<file path="src/rtl/serial_link_sync_ctrl.sv">
// Comma-based byte alignment and lock controller for the serial receive path.
// Hunts for COMMA bitwise, confirms it on a fixed boundary, then delivers data bytes while locked.
module serial_link_sync_ctrl #(
   parameter logic [7:0] COMMA      = 8'hBC,
   parameter int         LOCK_COUNT = 4,
   parameter int         MAX_GAP    = 64
) (
   input  logic       clk_8f,
   input  logic       reset,
   input  logic       enable,
   input  logic       data_in,
   output logic [7:0] byte_out,
   output logic       byte_valid,
   output logic       comma_det,
   output logic       lock,
   output logic       loss_of_lock,
   output logic [1:0] state
);

   localparam int CW = $clog2(LOCK_COUNT + 1);
   localparam int GW = $clog2(MAX_GAP + 1);
   localparam logic [CW-1:0] LOCK_C = CW'(LOCK_COUNT);
   localparam logic [GW-1:0] GAP_C  = GW'(MAX_GAP);

   typedef enum logic [1:0] {
      HUNT   = 2'd0,
      SYNC   = 2'd1,
      LOCKED = 2'd2
   } state_t;

   state_t          st;
   logic [7:0]      sr;
   logic [2:0]      bit_cnt;
   logic [CW-1:0]   comma_cnt;
   logic [GW-1:0]   gap_cnt;

   logic [7:0]      nxt;
   logic            is_comma;
   logic            boundary;
   logic [CW-1:0]   comma_inc;
   logic [GW-1:0]   gap_inc;

   // NOTE: every always_comb output gets a value on every path, so no latch is inferred.
   always_comb begin
      nxt       = {sr[6:0], data_in};
      is_comma  = (nxt == COMMA);
      boundary  = (bit_cnt == 3'd7);
      comma_inc = (comma_cnt == LOCK_C) ? comma_cnt : comma_cnt + CW'(1);
      gap_inc   = (gap_cnt == GAP_C) ? gap_cnt : gap_cnt + GW'(1);
   end

   assign state = st;

   // NOTE: all state lives in this one block and uses non-blocking assignments only.
   always_ff @(posedge clk_8f or posedge reset) begin
      if (reset) begin
         st           <= HUNT;
         sr           <= '0;
         bit_cnt      <= '0;
         comma_cnt    <= '0;
         gap_cnt      <= '0;
         byte_out     <= 8'h00;
         byte_valid   <= 1'b0;
         comma_det    <= 1'b0;
         lock         <= 1'b0;
         loss_of_lock <= 1'b0;
      end else begin
         sr           <= nxt;
         byte_valid   <= 1'b0;
         comma_det    <= 1'b0;
         loss_of_lock <= 1'b0;

         if (!enable) begin
            st        <= HUNT;
            bit_cnt   <= '0;
            comma_cnt <= '0;
            gap_cnt   <= '0;
            lock      <= 1'b0;
         end else begin
            case (st)
               HUNT: begin
                  bit_cnt <= '0;
                  if (is_comma) begin
                     st        <= SYNC;
                     comma_cnt <= CW'(1);
                  end
               end

               SYNC: begin
                  bit_cnt <= bit_cnt + 3'd1;
                  if (boundary) begin
                     if (is_comma) begin
                        comma_det <= 1'b1;
                        comma_cnt <= comma_inc;
                        if (comma_inc == LOCK_C) begin
                           st      <= LOCKED;
                           lock    <= 1'b1;
                           gap_cnt <= '0;
                        end
                     end else begin
                        // The rejected byte is dropped; hunting restarts on fresh bits.
                        st        <= HUNT;
                        bit_cnt   <= '0;
                        comma_cnt <= '0;
                     end
                  end
               end

               LOCKED: begin
                  bit_cnt <= bit_cnt + 3'd1;
                  if (boundary) begin
                     byte_out <= nxt;
                     if (is_comma) begin
                        comma_det <= 1'b1;
                        gap_cnt   <= '0;
                     end else begin
                        byte_valid <= 1'b1;
                        gap_cnt    <= gap_inc;
                        if (gap_inc == GAP_C) begin
                           st           <= HUNT;
                           lock         <= 1'b0;
                           loss_of_lock <= 1'b1;
                           bit_cnt      <= '0;
                           comma_cnt    <= '0;
                           gap_cnt      <= '0;
                        end
                     end
                  end
               end

               default: begin
                  st        <= HUNT;
                  bit_cnt   <= '0;
                  comma_cnt <= '0;
                  gap_cnt   <= '0;
                  lock      <= 1'b0;
               end
            endcase
         end
      end
   end

endmodule

</file>
<file path="config.mk">
export PLATFORM = asap7
export DESIGN_NAME = serial_link_sync_ctrl
export DESIGN_NICKNAME = d
export VERILOG_FILES = /design/src/rtl/serial_link_sync_ctrl.sv
export SDC_FILE = /design/constraint.sdc
export NUM_CORES = 1
export LEC_CHECK = 0
export BUFFER_PORTS_ARGS = -buffer_cell BUFx2_ASAP7_75t_R
export CAP_MARGIN = 20
export CORE_ASPECT_RATIO = 0.9
export CORE_MARGIN = 1
export CORE_UTILIZATION = 50
export CORNER = BC
export CTS_CLUSTER_DIAMETER = 25
export DETAILED_ROUTE_END_ITERATION = 7
export GPL_ROUTABILITY_DRIVEN = 0
export GPL_TIMING_DRIVEN = 0
export PLACE_DENSITY_LB_ADDON = 0.3
export SLEW_MARGIN = 20
export SYNTH_ARGS = -nofsm -noshare
export SYNTH_HDL_FRONTEND = slang
export SYNTH_SLANG_ARGS = --single-unit
</file>
<file path="constraint.sdc">
# times in ps, capacitances in fF
create_clock -name clk_8f -period 200 [get_ports clk_8f]
set_input_delay 10 -clock clk_8f [delete_from_list [all_inputs] [get_ports clk_8f]]
set_output_delay 10 -clock clk_8f [all_outputs]
set_load 2 [all_outputs]
</file>
## After elaboration in Yosys (flattened, before gate mapping)

Cells that the tools add are included.

- Register bits after elaboration: 34
- Input bits: 4
- Output and inout bits: 14

- $add $sub $neg: 3
- Equal/unequal tests: 17
- Mux-type cells: 55
- Reduce and logical (&&, ||, !) cells: 7

Operators with widths:

| operator | number |
|---|---|
| $mux 7 | 8 |
| $mux 3 | 14 |
| $ne 3x3->1 const B | 7 |
| $pmux 7 s3 | 1 |
| $mux 1 | 20 |
| $mux 2 | 8 |
| $eq 7x7->1 const B | 2 |
| $reduce_and 5->1 | 2 |
| $eq 3x3->1 const B | 3 |
| $pmux 3 s3 | 1 |
| $eq 8x8->1 const B | 1 |
| $add 7x1->7 const B | 1 |
| $reduce_and 7->1 | 1 |
| $add 3x1->3 const B | 2 |
| $pmux 2 s3 | 1 |
| $pmux 3 s2 | 1 |
| $reduce_and 6->1 | 1 |
| $ne 4x4->1 const B | 1 |
| $pmux 1 s3 | 1 |
| $reduce_and 3->1 | 1 |
| $eq 2x1->1 const B | 1 |
| $eq 2x2->1 const B | 1 |
| $logic_not 2->1 | 1 |
| $ne 2x2->1 const B | 1 |
| $reduce_or 2->1 | 1 |

## Logic depth before layout (Yosys ltp)

Gate-level depths: netlist of run 1.

- Depth after elaboration: 8
- Mapped depth: 8

## Worst setup path before layout of run 1

OpenSTA, ideal clock, no wires.

- Path kind: flip-flop to flip-flop
- From: register gap_cnt[1]
- To: register comma_cnt[2]
- Library setup time: 14.6 ps
- Data arrival time: 200.3 ps
- Data required time: 185.4 ps
- Setup slack: -14.9 ps
- Stages on the path, launching flop included: 8
- Buffers on the path: 1
- Clock period less this slack: 214.9 ps
- Cell sequence: DFFASRHQNx1 > OR5x1 > NOR2x1 > AO211x2 > AND4x1 > BUFx6f > AND3x1 > OR2x2

- Cells in the longest elaborated chain, start to end: 5

RTL lines:

| what | line | text |
|---|---|---|
| from (decl) | 35 | `logic [GW-1:0] gap_cnt;` |
| from (signal assigned) | 118 | `gap_cnt <= gap_inc;` |
| $add 7x1->7 / $eq 7x7->1 (equally long branches) | 49 | `gap_inc = (gap_cnt == GAP_C) ? gap_cnt : gap_cnt + GW'(1);` |
| $mux 7 (*) | 49 |  |
| $eq 7x7->1 (*) | 119 | `if (gap_inc == GAP_C) begin` |
| $ne 3x3->1 (no line) (*) | n/a |  |
| $reduce_and 5->1 (no line) (*) | n/a |  |
| to (signal assigned) | 94 | `comma_cnt <= comma_inc;` |
| to (decl) | 34 | `logic [CW-1:0] comma_cnt;` |

Every way passes the cells marked *; elsewhere a longest branch is shown, timed or not.
A chain may end at the register's enable or synchronous reset.

## Final worst setup path of run 1

- From: register gap_cnt[0]
- To: register comma_cnt[2]

The elaborated chain is that of the path after synthesis.

==> run metrics, run 1 <==
skew final around 3.3 ps; Initial Utilization between 50% and 60%; flops & latches, synth 34; kind of critical path reg -> reg; FF-to-FF setup slack -5 ps; hold path depth 4; Overall Global Routing Usage 6.58%; Post-Syn Area between 20 and 30 um2; first-pass GRT wire length 698 um; Peak VDD IR roughly 4.3 mV; fillers approximately 260; total routed wirelength ~420 um; final hold violations 0; M4 routed WL ~39 um; CTS sink count 34; CP endpoint kind flop; grt ovf 0; largest net degree at the start of global routing 35; final setup fails 3; DRC marker count from the first detailed-route iteration 17; post-DP HPWL 295 um; min Tclk post-route 205 ps; hold slack between 9 and 10 ps; via count 1800; count of cell types in the netlist 35; Reg clk slew, reported paths around 20 ps; status complete, but fails checks; drt wl/cell roughly 1.4 um; pin slew with the least headroom to its limit 204 ps; ANT cells 0; Max transition margin between 30% and 40%; Chip Width about 9.5 um; RSZ-0062 raised after global routing true; Endpoint, Worst Hold sr[0]; ys async rst share 100%; yosys warns 1; Syn Inst Count 174; Layout area overhead 25.4%; WP data required about 230 ps; max layer used M5; Max Buffers Root-to-Sink 2; max-slew violations 0; Rows 24; final worst setup slack -5.44 ps; CTS Root Buffer Type BUFx2; final layout net count between 200 and 300; CTS tree built; Hold Path Origin data_in; DR vias/cell about 6; post-route ant nets 0; Clock Latency Late Sink between 30 and 40 ps; ys flop type DFFASRHQNx1; pwr dens about 20000 nW/um2; final period utilization 103%; Worst R2R Start gap_cnt[0]; static leakage between 15 and 20 nW; setup TNS -12.5 ps; Final Core Density between 60 and 70%; critical path peak fanout 6; Ports 18; H-tree depth 2; core footprint 48.3 um2; R2R Path End comma_cnt[2]; number of port buffers 17; Power Total around 650 uW; share of cells above drive strength 1 between 30% and 40%; Hold Path Class in -> reg; M2 wire length 159 um; Die Area between 80 and 90 um2; crit path DAT roughly 230 ps; max cap viols 0; launching element type of the critical path flop; synthesized area per cell about 0.15 um2; vias in the first global route roughly 1600; routed length on M3 210 um; failing checks negative setup slack; commonest non-fill, non-tap cells in the layout DFFASRHQNx1, TIEHIx1, INVx1, BUFx2, AO21x1; drt first pass iters 4; Remaining DRCs 0; sequential area share after synthesis between 50% and 60%; fmax about 4.9 GHz; total CTS buffers 5; post-place setup slack -22.2 ps; Worst Reg2Reg Path Length in Cells 7; chip height ~8.8 um
[layer usage]
metal  GRT usage, %  up-vias
M1                -      697
M6                0        0
M5             2.31        0
M4             2.80       15
M2             14.5      991
M3             12.7       97
M7                0        -
[layout make-up]
type	count	area [um2]	share of cell area (%)
repair buffers	37	2.96	9.26
inverters	33	1.46	4.56
flip-flops and latches	34	12.9	40.3
clock buffers	7	0.510	1.60
well taps	48	1.40	4.38
plain buffers	4	0.408	1.28
tie cells	34	1.49	4.65
multi-input cells	101	10.9	34.0
[cells in the mapped netlist, drive strengths merged (4+ instances only)]
library cell,instances,share of area [%]
OR3,6,2.1
OA21,14,5.6
NOR2,6,2.3
DFFASRHQN,34,51
NAND2,5,1.7
BUF,5,2.2
AND3,12,4.2
AND2,6,2.1
OAI21,6,2.7
AO21,18,6.2
INV,33,5.7
AND4,4,1.7
[report_power, final]
| group | switching, mW | internal [mW] | leakage, nW |
|---|---|---|---|
| sequential | 0.0203 | 0.199 | 3.58 |
| clock | 0.0781 | 0.0464 | 0.304 |
| combinational | 0.147 | 0.156 | 12.3 |
[worst max-delay path: stages, from the launching register on]
cell and delay [ps]:
DFFASRHQNx1 49, OR5x1 38, NOR2x1 13, AO211x2 22
AND4x1 23, BUFx6f 16, AND3x1 17, OR2x2 14
[stage by stage]
step,instance area [um2],instances
after floorplan,26.9,207
after global placement,29.6,272
after detailed placement,29.6,272
after CTS,31.6,294
after global routing,32.0,298
final,32.0,298
[kinds of logic (layout without fill, tap and decap cells)]
logic type      after synthesis  in the layout  share of synthesized area, %
compound gates               49             49                          21.0
xor+xnor                      3              3                          1.89
buf+inv                      38             81                          7.89
flops                        34             34                          50.5
other cells                   1             34                         0.172
simple gates                 49             49                          18.5
[worst max path at each step]
stage                     startpoint      endpoint
after global routing      gap_cnt[0]  comma_cnt[2]
after detailed placement  gap_cnt[1]  comma_cnt[2]
after CTS                 gap_cnt[0]  comma_cnt[2]
final                     gap_cnt[0]  comma_cnt[2]
after global placement    gap_cnt[1]  comma_cnt[2]
after floorplan           gap_cnt[0]  comma_cnt[2]
[repair_timing]
item	CTS	global route
hold endpoints to repair	4	1
endpoints found under the setup margin	4	9
setup buffers	10	4
gates resized for setup	2	2
pin swaps	6	3
hold buffers	5	1
[registers in the layout, summed over array words and instances, names as in the netlist]
| signal | flops |
|---|---|
| comma_det | 1 |
| state | 2 |
| byte_out | 8 |
| sr | 7 |
| comma_cnt | 3 |
| gap_cnt | 7 |
| lock | 1 |
| byte_valid | 1 |
| bit_cnt | 3 |
| loss_of_lock | 1 |
Power figures use the tool's default switching activity.
==> run 2: changes to the inputs <==
Settings changed: PLACE_DENSITY_LB_ADDON 0.3 to 0.05.
==> run metrics, run 2 (synthesis gave the netlist of run 1 again) <==
Layout area overhead 26.0%; Largest register FFs 8; total routed wirelength about 420 um; Max Buffers Root-to-Sink 2; Peak VDD IR around 4.4 mV; Largest regs byte_out x8, gap_cnt x7, sr x7; largest net degree at the start of global routing 35; Final Cell Area about 32 um2; final layout net count ~260; Largest Register byte_out; critical path peak fanout 6; skew final ~4.0 ps; Area after DPL ~30 um2; Hold Path Class in -> reg; Clock Latency Late Sink around 40 ps; Rows 24; RSZ-0062 raised after global routing true; total CTS buffers 5; final hold violations 0; final period utilization 107%; Ports 18; Final Non-Filler Cells 300; drt first pass iters 3; Overall Global Routing Usage around 6.5%; static leakage ~17 nW; pin slew with the least headroom to its limit between 200 and 250 ps; fillers between 200 and 300; ANT cells 0; max cap viols 0; via count roughly 1800; DRC marker count from the first detailed-route iteration 18; CP endpoint kind flop; Initial Utilization 52.8%; H-tree depth 2; crit path DAT between 200 and 250 ps; Reg clk slew, reported paths about 26 ps; Chip Width ~9.5 um; Die Area between 80 and 90 um2; Power Total 648 uW; commonest non-fill, non-tap cells in the layout DFFASRHQNx1, TIEHIx1, INVx1; WP data required 229 ps; min Tclk post-route about 210 ps; Final Core Density 66.5%; share of cells above drive strength 1 between 30 and 40%; DR vias/cell a little under 6; Max transition margin between 30% and 40%; launching element type of the critical path flop; final setup fails 3; chip height roughly 8.8 um; pwr dens roughly 20000 nW/um2; post-route ant nets 0; max-slew violations 0; CTS tree built; CTS sink count 34; kind of critical path reg -> reg; CTS Root Buffer Type BUFx2; failing checks negative setup slack; post-DP HPWL around 300 um; status complete, but fails checks; placed cells ~270; grt ovf 0; number of port buffers 17; vias in the first global route between 1500 and 2000; fmax approximately 4.7 GHz; first-pass GRT wire length ~690 um; final worst setup slack -14.1 ps; drt wl/cell ~1.4 um; Remaining DRCs 0; core footprint 48.3 um2
-- run 2: metrics by stage --
stage	hold WS (ps)	setup WS [ps]	TNS [ps]
global placement	14.1	-21.0	-38.8
CTS	5.27	-17.3	-38.1
finish	7.17	-14.1	-27.3
floorplan	0.0282	-13.3	-16.4
global route	5.19	-19.2	-40.6
detailed placement	14.6	-21.3	-39.6
-- run 2: timing repair --
item | 4_1_cts | 5_1_grt
hold buffers | 5 | 0
pin swaps | 4 | 0
setup buffers | 7 | 8
endpoints found under the hold margin | 4 | 0
gates cloned | 0 | 0
resized for setup | 1 | 1
setup endpoints to repair | 4 | 6
-- run 2: area by class of cell --
type / count / area [um2] / share of cell area (%)
sequential: 34 / 12.9 / 40.1
clock buffer: 5 / 0.365 / 1.13
multi-input combinational: 101 / 10.7 / 33.5
inverter: 33 / 1.46 / 4.54
tie: 34 / 1.49 / 4.63
buffer: 5 / 0.554 / 1.72
clock inverter: 3 / 0.248 / 0.772
tap: 48 / 1.40 / 4.36
timing repair buffer: 37 / 2.97 / 9.26
-- run 2: per-layer routing --
metal | wire, um | track usage [%]
M7 | 0 | 0
M3 | 214 | 12.6
M2 | 159 | 14.6
M5 | 11 | 2.00
M6 | 0 | 0
M4 | 34 | 2.55
-- run 2: report_power, final --
| group | switching (mW) | internal [mW] | leakage, nW | total [mW] |
|---|---|---|---|---|
| logic | 0.142 | 0.148 | 12.6 | 0.291 |
| registers | 0.0173 | 0.199 | 3.58 | 0.216 |
| clock network | 0.0984 | 0.0432 | 0.397 | 0.142 |
-- run 2: critical path: stages, from the launching register on --
cell and delay (ps):
DFFASRHQNx1 57, OR5x1 41, NOR2x1 12, AO211x2 22
AND4x1 23, BUFx6f 16, AND3x1 17, OR2x2 14
-- run 2: path summary, 6_finish.rpt --
path / slack [ps] / endpoint / startpoint / depth (start not counted)
worst min register to register: 36 / sr[6] / sr[5] / 1
worst max register to register: -14 / comma_cnt[2] / gap_cnt[4] / 7
max in group asynchronous: 148 / bit_cnt[0] / reset / 2
worst max-delay path: -14 / comma_cnt[2] / gap_cnt[4] / 7
min in group asynchronous: 18 / gap_cnt[1] / reset / 2
worst min-delay path: 7 / sr[0] / data_in / 4
==> run 3: changes to the inputs <==
--- a/config.mk
+++ b/config.mk
@@ -6,4 +6,5 @@
 export NUM_CORES = 1
 export LEC_CHECK = 0
+export ABC_AREA = 1
 export BUFFER_PORTS_ARGS = -buffer_cell BUFx2_ASAP7_75t_R
 export CAP_MARGIN = 20
--- a/constraint.sdc
+++ b/constraint.sdc
@@ -3,3 +3,3 @@
 set_input_delay 10 -clock clk_8f [delete_from_list [all_inputs] [get_ports clk_8f]]
 set_output_delay 10 -clock clk_8f [all_outputs]
-set_load 2 [all_outputs]
+set_load 5 [all_outputs]
==> run metrics, run 3 <==
synth cell count leaders DFFASRHQNx1, INVx1, NOR2x1; total CTS buffers 5; Hold Path Origin enable; CP startpoint sr[5]; launching element type of the critical path flop; CTS tree built; Reg clk slew, reported paths about 26 ps; final setup fails 0; fmax ~5.1 GHz; number of port buffers 17; xor and xnor area share after synthesis 1.11%; Ports 18; Initial Utilization about half; post-synthesis compound-gate area fraction between 10% and 20%; static leakage roughly 19 nW; CP endpoint kind flop; yosys warns 1; skew final around 3.8 ps; kind of critical path reg -> reg; max-slew violations 0; post-synth top area share about 45%; DRC marker count from the first detailed-route iteration 11; Hold Path Class in -> reg; post-DP HPWL 309 um; ys async rst share 100%; Overall Global Routing Usage between 6 and 7%; critical path peak fanout 10; sequential area share after synthesis 44.8%; H-tree depth 2; FF-to-FF setup slack 6 ps; grt ovf 0; Chip Width approximately 10 um; hold path depth 5; Power Total ~820 uW; Max Buffers Root-to-Sink 2; Int Pwr approximately 450 uW; Endpoint, Worst Hold lock; CTS Root Buffer Type BUFx2; core footprint 55.7 um2; Peak VDD IR about 5.9 mV; adder-cell area share of the yosys netlist 0%; Clock power frac 22.4%; min Tclk post-route 194 ps; Clock Latency Late Sink between 30 and 40 ps; Top delay family on crit path simple AND/OR/NAND/NOR gates; share of cells above drive strength 1 about a third; largest family of logic cells by synthesized area simple AND/OR/NAND/NOR gates; largest cells by area after synthesis DFFASRHQNx1, NOR2x1, NAND2x1; Yosys top cell by area DFFASRHQNx1; total routed wirelength 422 um; Syn Inst Count a little over 200; Final Cell Area 36.2 um2; Max transition margin 34.0%; post-synthesis simple-gate area fraction 31.3%; Sequential Area around 13 um2; Comb pwr share 49.8%; max cap viols 0; Largest register FFs 8; Seq pwr share around 28%; status completed; pwr dens approximately 23000 nW/um2; Net Sw Power between 300 and 400 uW; post-route ant nets 0; crit path DAT ~220 ps; ys flop type DFFASRHQNx1; Largest regs byte_out x8, gap_cnt x7, sr x7; Remaining DRCs 0; via count 1807; flops & latches, synth 34; Rows 26; chip height 9.20 um; vias in the first global route between 1500 and 2000; slowest library cell on the worst path DFFASRHQNx1; drt wl/cell 1.26 um; WP buf/inv 2; crit path cell chain INVx3 > NOR2x2 > NAND2x2 > NOR2x2 > AOI21x1 > NOR2x2 > BUFx6f > OAI21x1 > AND2x4; drt first pass iters 2; Layout area overhead 25.6%; CTS sink count 34; Worst Reg2Reg Path Length in Cells 9; Worst R2R Start sr[5]; Die Area around 92 um2; DR vias/cell approximately 5.4; ANT cells 0; switching share of power approximately 45%; WP data required 225 ps; Max stage delay on crit path 57 ps; first-pass GRT wire length a little over 700 um; final hold violations 0; Area after DPL between 30 and 40 um2; fillers around 310; final period utilization roughly 100%; synthesized area per cell 0.142 um2; Post-Syn Area 28.8 um2; RSZ-0062 raised after global routing true; commonest non-fill, non-tap cells in the layout INVx1, DFFASRHQNx1, TIEHIx1; Largest Register byte_out; R2R Path End gap_cnt[4]; final layout net count between 200 and 300; CP dominant cell by count NOR2x2; count of cell types in the netlist 27; largest net degree at the start of global routing 35; pin slew with the least headroom to its limit about 210 ps; Multi-input gate area between 10 and 15 um2
==> run 3: worst register-to-register path, stage by stage, from the launching register on <==
cell         delay (ps)
DFFASRHQNx1          57
INVx3                12
NOR2x2                9
NAND2x2              13
NOR2x2               15
AOI21x1              17
NOR2x2               15
BUFx6f               20
OAI21x1               9
AND2x4               15
==> run 3: worst max-delay path by stage <==
| stage | depth (start not counted) | to |
|---|---|---|
| 4_1_cts | 8 | gap_cnt[3] |
| 5_1_grt | 9 | gap_cnt[4] |
| 3_5_place_dp | 9 | state[1] |
| 6_report | 9 | gap_cnt[4] |
| 2_1_floorplan | 8 | gap_cnt[5] |
| 3_3_place_gp | 9 | state[1] |
==> run 3: per-layer routing <==
metal,routed length [um],global-route usage [%]
M3,207,11.4
M7,0,0
M5,5,1.28
M4,34,2.49
M6,0,0
M2,174,14.4
==> run 3: area by class of cell <==
class,instances,area share [%]
buffer,3,1.01
inverter,41,5.44
sequential,34,35.6
clock inverter,1,0.242
multi-input combinational,124,38.0
timing repair buffer,40,9.19
tie,34,4.11
tap,52,4.19
clock buffer,7,2.14
==> run 3: power groups by stage <==
stage | sequential [mW] | combinational [mW] | clock, mW
2_1_floorplan | 0.244 | 0.316 | 0
3_3_place_gp | 0.246 | 0.350 | 0
3_5_place_dp | 0.247 | 0.351 | 0
4_1_cts | 0.230 | 0.392 | 0.188
5_1_grt | 0.230 | 0.429 | 0.196
6_report | 0.229 | 0.409 | 0.184
==> run 3: kinds of logic after synthesis <==
kind of cell / Yosys count
other cells: 1
simple gates: 83
buf+inv: 44
compound gates: 39
xor+xnor: 2
flops: 34
==> run 3: metrics by stage <==
stage	worst slack (ps)	cells	hold slack [ps]	setup TNS [ps]	utilization (%)
2_1_floorplan	2.01	236	0.0282	0	-
3_3_place_gp	-9.90	305	15.3	-36.6	59.4
3_5_place_dp	-12.4	305	15.4	-43.1	59.4
4_1_cts	0.503	324	8.59	0	62.8
5_1_grt	-1.30	336	8.26	-2.52	64.9
6_report	5.70	336	8.42	0	64.9
==> run 3: what timing repair did <==
action                                 4_1_cts  5_1_grt
setup endpoints to repair                    7        7
hold buffers                                 3        0
resized for setup                            1        1
endpoints found under the hold margin        1        0
pin swaps                                    4        6
setup buffers                                8       12
